==> src/rtl/ser_tx.sv <==
// Framed serial transmitter: start bit, WIDTH data bits LSB first, stop bit,
// each bit held for DIV clock cycles. tx and busy are registered; ready is combinational.
//   state | meaning
//   IDLE  | line high, waiting for valid
//   START | driving start bit (0)
//   DATA  | driving shreg[0], shifting on each bit end
//   STOP  | driving stop bit (1)
module ser_tx #(
    parameter int WIDTH = 8,
    parameter int DIV   = 4
) (
    input  logic             clk,
    input  logic             rst,
    input  logic [WIDTH-1:0] data,
    input  logic             valid,
    output logic             ready,
    output logic             tx,
    output logic             busy
);
    localparam int DCW = (DIV > 1) ? $clog2(DIV) : 1;
    localparam int BCW = (WIDTH > 1) ? $clog2(WIDTH) : 1;
    localparam logic [DCW-1:0] DIV_LAST = DCW'(DIV - 1);
    localparam logic [BCW-1:0] BIT_LAST = BCW'(WIDTH - 1);

    typedef enum logic [1:0] {IDLE, START, DATA, STOP} state_t;

    state_t           state_q, state_d;
    logic [DCW-1:0]   div_cnt_q, div_cnt_d;
    logic [BCW-1:0]   bit_cnt_q, bit_cnt_d;
    logic [WIDTH-1:0] shreg_q, shreg_d;
    logic             tx_q, tx_d;
    logic             busy_q, busy_d;
    logic             bit_end;

    assign ready   = (state_q == IDLE) && !rst;
    assign tx      = tx_q;
    assign busy    = busy_q;
    assign bit_end = (div_cnt_q == DIV_LAST);

    always_comb begin
        state_d   = state_q;
        div_cnt_d = div_cnt_q;
        bit_cnt_d = bit_cnt_q;
        shreg_d   = shreg_q;
        case (state_q)
            IDLE: begin
                if (valid && ready) begin
                    shreg_d   = data;
                    div_cnt_d = '0;
                    bit_cnt_d = '0;
                    state_d   = START;
                end
            end
            START, DATA, STOP: begin
                div_cnt_d = bit_end ? '0 : div_cnt_q + DCW'(1);
                if (bit_end) begin
                    if (state_q == START) begin
                        state_d = DATA;
                    end else if (state_q == DATA) begin
                        shreg_d   = shreg_q >> 1;
                        bit_cnt_d = bit_cnt_q + BCW'(1);
                        if (bit_cnt_q == BIT_LAST) begin
                            state_d = STOP;
                        end
                    end else begin
                        state_d = IDLE;
                    end
                end
            end
            default: state_d = IDLE;
        endcase

        // tx is registered, so it is derived from the state being entered
        case (state_d)
            START:   tx_d = 1'b0;
            DATA:    tx_d = shreg_d[0];
            default: tx_d = 1'b1;
        endcase
        busy_d = (state_d != IDLE);
    end

    always_ff @(posedge clk) begin
        if (rst) begin
            state_q   <= IDLE;
            div_cnt_q <= '0;
            bit_cnt_q <= '0;
            shreg_q   <= '0;
            tx_q      <= 1'b1;
            busy_q    <= 1'b0;
        end else begin
            state_q   <= state_d;
            div_cnt_q <= div_cnt_d;
            bit_cnt_q <= bit_cnt_d;
            shreg_q   <= shreg_d;
            tx_q      <= tx_d;
            busy_q    <= busy_d;
        end
    end
endmodule

==> config.mk <==
export PLATFORM = ihp-sg13g2
export DESIGN_NAME = ser_tx
export DESIGN_NICKNAME = d
export VERILOG_FILES = /design/src/rtl/ser_tx.sv
export SDC_FILE = /design/constraint.sdc
export NUM_CORES = 1
export LEC_CHECK = 0
export ABC_AREA = 1
export BUFFER_PORTS_ARGS = -buffer_cell sg13g2_buf_2
export CORE_AREA = 20 20 83 86
export CTS_CLUSTER_DIAMETER = 100
export CTS_CLUSTER_SIZE = 4
export DETAILED_ROUTE_END_ITERATION = 12
export DIE_AREA = 0 0 103 106
export PLACE_DENSITY_LB_ADDON = 0.3
export SLEW_MARGIN = 25
export SYNTH_ARGS = -nofsm -noshare
export SYNTH_HDL_FRONTEND = slang
export SYNTH_SLANG_ARGS = --single-unit
==> constraint.sdc <==
create_clock -name clk -period 2.32 [get_ports clk]
set_input_delay 0.348 -clock clk [delete_from_list [all_inputs] [get_ports clk]]
set_output_delay 0.348 -clock clk [all_outputs]
set_load 0.1 [all_outputs]
# Word level (Yosys, flattened, before mapping)
# Cells that the tools add are included.
word_totals:
  register_bits: 17
  inputBits: 11
  output_inout_bits: 3
classes:
  n_addsub: 2
  eq_ne: 11
  muxes: 20
  n_reduce_logical: 7
op_table:
  columns: ["operator", "n"]
  rows:
  - ["8-bit 2-to-1 mux", 4]
  - ["8-bit case mux with 2 select lines", 1]
  - ["2-bit 2-to-1 mux", 7]
  - ["3-bit 2-to-1 mux", 4]
  - ["2-bit equality test (second input constant)", 4]
  - ["2-bit case mux with 2 select lines", 2]
  - ["2-bit inequality test (second input constant)", 3]
  - ["3-bit case mux with 2 select lines", 1]
  - ["2-bit by 1-bit equality test with 1-bit output (second input constant)", 2]
  - ["4-bit AND reduction", 1]
  - ["3-bit by 1-bit adder with 3-bit output (second input constant)", 1]
  - ["3-bit equality test (second input constant)", 1]
  - ["3-bit OR reduction", 1]
  - ["2-bit by 1-bit adder with 2-bit output (second input constant)", 1]
  - ["1-bit logical AND", 2]
  - ["2-bit logical NOT", 1]
  - ["2-bit by 1-bit inequality test with 1-bit output (second input constant)", 1]
  - ["1-bit case mux with 2 select lines", 1]
  - ["2-bit nonzero test", 1]
  - ["1-bit logical NOT", 1]

# Logic depth before layout (Yosys ltp)
# Gate-level depths: netlist (run 1).
depth:
  depth_word: 8
  depth_mapped: 8

# Worst setup path before layout (run 1)
# No wires, ideal clock.
synth_timing:
  path_kind: "input -> output"
  startpoint: "input port rst"
  endpoint: "output port ready"
  arrival_ns: 1.105
  t_required_ns: 1.972
  slack_ns: 0.867
  path_stages: 2
  path_buffers: 1
  cell_sequence: "buf_1 > nor2_1"
synth_via:
  elab_chain_cells: 2
synth_rtl:
  columns: ["element", "line_no", "source"]
  rows:
  - ["from (decl)", "13", "input logic rst,"]
  - ["1-bit logical NOT", "35", "assign ready = (state_q == IDLE) && !rst;"]
  - ["1-bit logical AND", "35", null]
  - ["to (decl)", "16", "output logic ready,"]
# No other way between the ends.

# Worst setup path after layout (run 1)
layout_timing:
  startpoint: "register state_q[0]"
  endpoint: "output port ready"
layout_via:
  elab_chain_cells: 2
layout_rtl:
  columns: ["element", "line_no", "source"]
  rows:
  - ["from (decl)", "27", "state_t state_q, state_d;"]
  - ["from (signal assigned)", "91", "state_q <= state_d;"]
  - ["2-bit logical NOT", "35", null]
  - ["1-bit logical AND", "35", null]
# No other way between the ends.

==> metrics.yaml, run 1 <==
synth_area_um2: 1448
cp-end-kind: "output pin"
die-area_um2: 10920
power.leakage_uw: 0.1289
ioPinCount: 14
numCtsBuffers: 5
portBuffers: 13
initial_utilization: 0.3837
critPathMaxFanout: 4
seq_area_frac_synth: 0.5753
period_needed_ns: 1.253
cts_setup_buffers: 0
grt_max_degree: 9
p_sw_uw: 103.6
p_seq_frac: 0.719
drv_fanout: 0
hold_viol_final: 0
final_cell_count_no_fill: 125
hold_class: "reg2reg"
routedWlPerCell_um: 18.93
total_power_uw: 571.3
synthSimpleGateAreaFrac: 0.2143
wl_mm: 2.366
internal_power_uw: 467.6
place_inst: 117
yosys_register_bits: 17
ys_types: 21
finalCritPeriodShare: 0.5403
htreeDepth: 2
area_growth_pct: 20.43
p_per_area_nw_per_um2: 327.7
grt_pass1_vias: 693
antenna_cells: 0
cts_root_buffer: "buf_2"
crit_arrival_ns: 0.91
synth_area_leaders: "dfrbpq_1 58%, nand2_1 7.5%, a21oi_1 6.9%"
rsz0062_at_grt: "no"
synth.largest_area_cell: "dfrbpq_1"
antenna_found_initial: 0
swShare: 0.1813
muxShareOfSynthArea: 0
drv_slew: 0
synth_xor_xnor_area_share: 0.02005
cpPeakStageDelay_ns: 0.24
fp-row-count: 16
cts_sinks: 17
tapCellCount: 0
drt_iter0_markers: 25
critPathRequiredTime_ns: 1.97
synth_top_area_share: 0.5753
clock_latency_ns: 0.19
nFillCells: 244
max_freq_mhz: 797.8
crit_family: "buffers and inverters"
slowest_stage: "buf_2"
cts_resized: 0
viasPerCell: 5.216
setup_viol: 0
path_cells: "nor2_2 -> inv_1 -> nor2_1 -> buf_2"
fin_nets: 135
grt_pass1_wl_mm: 3.996
syn_avg_cell_area_um2: 16.45
skew_ns: 0.006021
cts_tree: "built"
die_w_um: 103
synth_most_common_cell: "dfrbpq_1"
p_clk_frac: 0.199
path_class: "reg2out"
ctsLongestPathBuffers: 2
cap_violations: 0
outcome: "completed"
firstDrtPassIters: 4
ys_top_cells_by_count: "17 x dfrbpq_1, 15 x nand2_1, 11 x a21oi_1"
combPwrFrac: 0.083
holdBufCountCts: 0
ys_warn_count: 1
synth_ff_type: "dfrbpq_1"
vias: 652
vdd_drop_max_uv: 1493
core_area_um2: 3774
gp_congestion: 0.4898
gr-usage-all-layers: 0.03516
max-slew-margin-rel: 0.8949
synth_compound_area_frac: 0.1490
critPathLaunchType: "flip-flop"
synth_comb_area_leader: "simple AND/OR/NAND/NOR gates"
drive_gt1_frac: 0.2000
overflow: 0
die_h_um: 106
setup_tns_ns: 0
hpwlAfterDp_mm: 1.761
worst-path-buf-inv: 2
tightest_slew_ns: 0.2635
clk_pin_slew_worst_paths_ns: 0.05
ant_nets: 0
netlist_instances: 88
drc: 0
layout by cell type, fill, tap and decap left out, types with 2 or more instances in the layout:
| cell | instances |
|---|---|
| buf_2 | 18 |
| dfrbpq_1 | 17 |
| tiehi | 17 |
| nand2_1 | 15 |
| a21oi_1 | 11 |
| nor2_1 | 10 |
| a22oi_1 | 7 |
| inv_1 | 6 |
| inv_2 | 4 |
| nand3_1 | 4 |
| o21ai_1 | 3 |
| nor2_2 | 2 |
| nor2b_1 | 2 |
through the flow:
stage / hold WS [ns] / util / area (um2) / setup slack, ns
detailed placement: 0.3001 / 0.4457 / 1682 / 1.107
global placement: 0.2930 / 0.4457 / 1682 / 1.141
finish: 0.3118 / 0.4620 / 1744 / 1.067
floorplan: 0.2812 / - / 1564 / 0.8669
CTS: 0.3163 / 0.4620 / 1744 / 1.047
global route: 0.3118 / 0.4620 / 1744 / 0.9485
metal layers:
layer	GRT usage	wire length (um)
Metal3	0.05695	1039
Metal4	0	25
Metal2	0.08828	1297
Metal5	0	4
sequential cells by signal, summed over array words and instances, names as in the netlist:
name and count:
shreg_q 8, bit_cnt_q 3, div_cnt_q 2, state_q 2, busy 1, tx 1
final timing paths:
kind | endpoint | slack (ns) | cells after the start | from
setup / recovery | ready | 1.07 | 4 | state_q[0]
hold / removal | shreg_q[4] | 0.31 | 2 | shreg_q[4]
setup reg to reg | shreg_q[7] | 1.31 | 6 | state_q[0]
hold reg to reg | shreg_q[4] | 0.31 | 2 | shreg_q[4]
cell families after synthesis:
| logic type | after synthesis |
|---|---|
| buffers and inverters | 8 |
| XOR/XNOR | 2 |
| AND/OR/NAND/NOR | 38 |
| AO/OA/AOI/OAI | 22 |
| other | 1 |
| flip-flops | 17 |
worst register-to-register path, stage delays in order, from the launching register on:
cell and delay (ns):
dfrbpq_1 0.22, nor2_2 0.09, nand3_1 0.25, nand2_2 0.12
inv_2 0.09, a22oi_1 0.09, nor2_1 0.04
area by class of cell:
type / instances / area, um2 / share of cell area
Sequential cell: 17 / 832.8 / 0.4776
Multi-Input combinational cell: 62 / 555.2 / 0.3184
Timing Repair Buffer: 14 / 125.2 / 0.07180
Tie cell: 17 / 123.4 / 0.07076
Clock buffer: 5 / 45.36 / 0.02601
Inverter: 7 / 45.36 / 0.02601
Clock inverter: 3 / 16.33 / 0.009365
power by group through the flow:
stage               Combinational (uW)  Clock [uW]  Sequential, uW
floorplan                         25.7           0             424
finish                            47.3         114             411
detailed placement                47.1           0             417
global route                      52.8         133             410
global placement                  47.2           0             417
CTS                               47.5         120             410
Power figures use the tool's default switching activity.
==> run 2, diff against run 1 <==
==> constraint.sdc (replaced) <==
create_clock -name clk -period 1.2 [get_ports clk]
set_input_delay 0.18 -clock clk [delete_from_list [all_inputs] [get_ports clk]]
set_output_delay 0.18 -clock clk [all_outputs]
set_load 0.1 [all_outputs]
==> run 2 against run 1 <==
Compared with the run above:
- global-route usage is 0.077 points higher
- via count grew 0.46%
- count of clock-buffer cells in the layout stayed put
- critical path type unchanged
==> metrics.yaml, run 2 (same netlist as run 1, synthesis figures left out) <==
outcome: "completed"
tapCellCount: 0
ctsLongestPathBuffers: 2
die_w_um: 103
setup_tns_ns: 0
layout_commonest_cell: "buf_2"
critPathLaunchType: "flip-flop"
ant_nets: 0
hold_class: "in2reg"
ioPinCount: 14
antenna_found_initial: 0
overflow: 0
rsz0062_at_grt: "no"
power.leakage_uw: 0.1305
drt_iter0_markers: 41
firstDrtPassIters: 4
wl_mm: 2.399
cp-end-kind: "output pin"
hold_slack_ns: 0.1628
holdBufCountCts: 0
grt_max_degree: 9
hpwlAfterDp_mm: 1.858
use_metal4: 0
die-area_um2: 10920
drc: 0
gp_congestion: 0.4936
use_metal2: 0.09701
tightest_slew_ns: 0.2493
crit_arrival_ns: 0.89
fin_nets: 135
routedWlPerCell_um: 19.19
initial_utilization: 0.3837
clock_latency_ns: 0.19
cap_violations: 0
antenna_cells: 0
core_area_um2: 3774
grt_pass1_vias: 710
top_usage_layer: "Metal2"
cts_sinks: 17
fp-row-count: 16
vias: 655
max_freq_mhz: 934.3
area_growth_pct: 20.43
max-slew-margin-rel: 0.9006
regMostFlops: "shreg_q"
portBuffers: 13
cts_tree: "built"
finalCritPeriodShare: 0.8919
gr-usage-all-layers: 0.03593
cts_resized: 0
critPathMaxFanout: 4
grt_pass1_wl_mm: 4.032
cts_setup_buffers: 0
viasPerCell: 5.240
critPathRequiredTime_ns: 1.02
drv_fanout: 0
setup_viol: 0
r2r_setup_slack_ns: 0.20
drv_slew: 0
vdd_drop_max_uv: 2183
clk_pin_slew_worst_paths_ns: 0.05
largest_reg_flops: 8
cts_root_buffer: "buf_2"
skew_ns: 0.002155
htreeDepth: 2
grt_util_metal3: 0.05332
die_h_um: 106
numCtsBuffers: 5
drive_gt1_frac: 0.2000
layout_common_cells: "18 x buf_2, 17 x dfrbpq_1, 17 x tiehi, 15 x nand2_1, 11 x a21oi_1"
top_regs: "shreg_q x8, bit_cnt_q x3"
hold_viol_final: 0
path_class: "reg2out"
p_per_area_nw_per_um2: 632.4
period_needed_ns: 1.070
run 2: cell counts in the layout (fill, tap and decap cells not counted):
Identical to the previous run, type by type.
run 2: layer usage:
| metal | wire length, um | vias up |
|---|---|---|
| Metal5 | 0 | - |
| Metal1 | - | 363 |
| Metal2 | 1309 | 275 |
| Metal3 | 1054 | 17 |
| Metal4 | 35 | 0 |
run 2: area by class of cell:
| type | instances | area, um2 |
|---|---|---|
| clock buffer | 5 | 45.36 |
| timing repair buffer | 14 | 125.2 |
| fill | 244 | 2030 |
| inverter | 7 | 45.36 |
| tie | 17 | 123.4 |
| sequential | 17 | 832.8 |
| clock inverter | 3 | 16.33 |
| multi-input combinational | 62 | 555.2 |
run 2: worst max-delay path: stages, from the launching register on:
cell      delay, ns
dfrbpq_1       0.21
nor2_2         0.09
inv_1          0.08
nor2_1         0.08
buf_2          0.23
run 2: stage by stage:
stage / instances / setup slack, ns / cell area, um2 / utilization / power, uW
final: 125 / 0.1297 / 1744 / 0.4620 / 1103
after global routing: 125 / 0.01194 / 1744 / 0.4620 / 1150
after CTS: 125 / 0.09252 / 1744 / 0.4620 / 1113
after detailed placement: 117 / 0.1623 / 1682 / 0.4457 / 897.0
after global placement: 117 / 0.1950 / 1682 / 0.4457 / 896.2
after floorplan: 104 / 0.07036 / 1564 / - / 869.3
run 2: report_power, final:
part           total, uW  switching [uW]  internal, uW
sequential           794            7.64           786
combinational       92.2            64.2          27.9
clock                216             126          90.0
total               1100             198           904
run 2: worst paths after layout:
path                   start           end  cells past startpoint
hold reg to reg   shreg_q[1]    shreg_q[1]                      2
setup / recovery  state_q[0]         ready                      4
setup reg to reg  state_q[0]    shreg_q[3]                      5
hold / removal           rst  bit_cnt_q[2]                      2
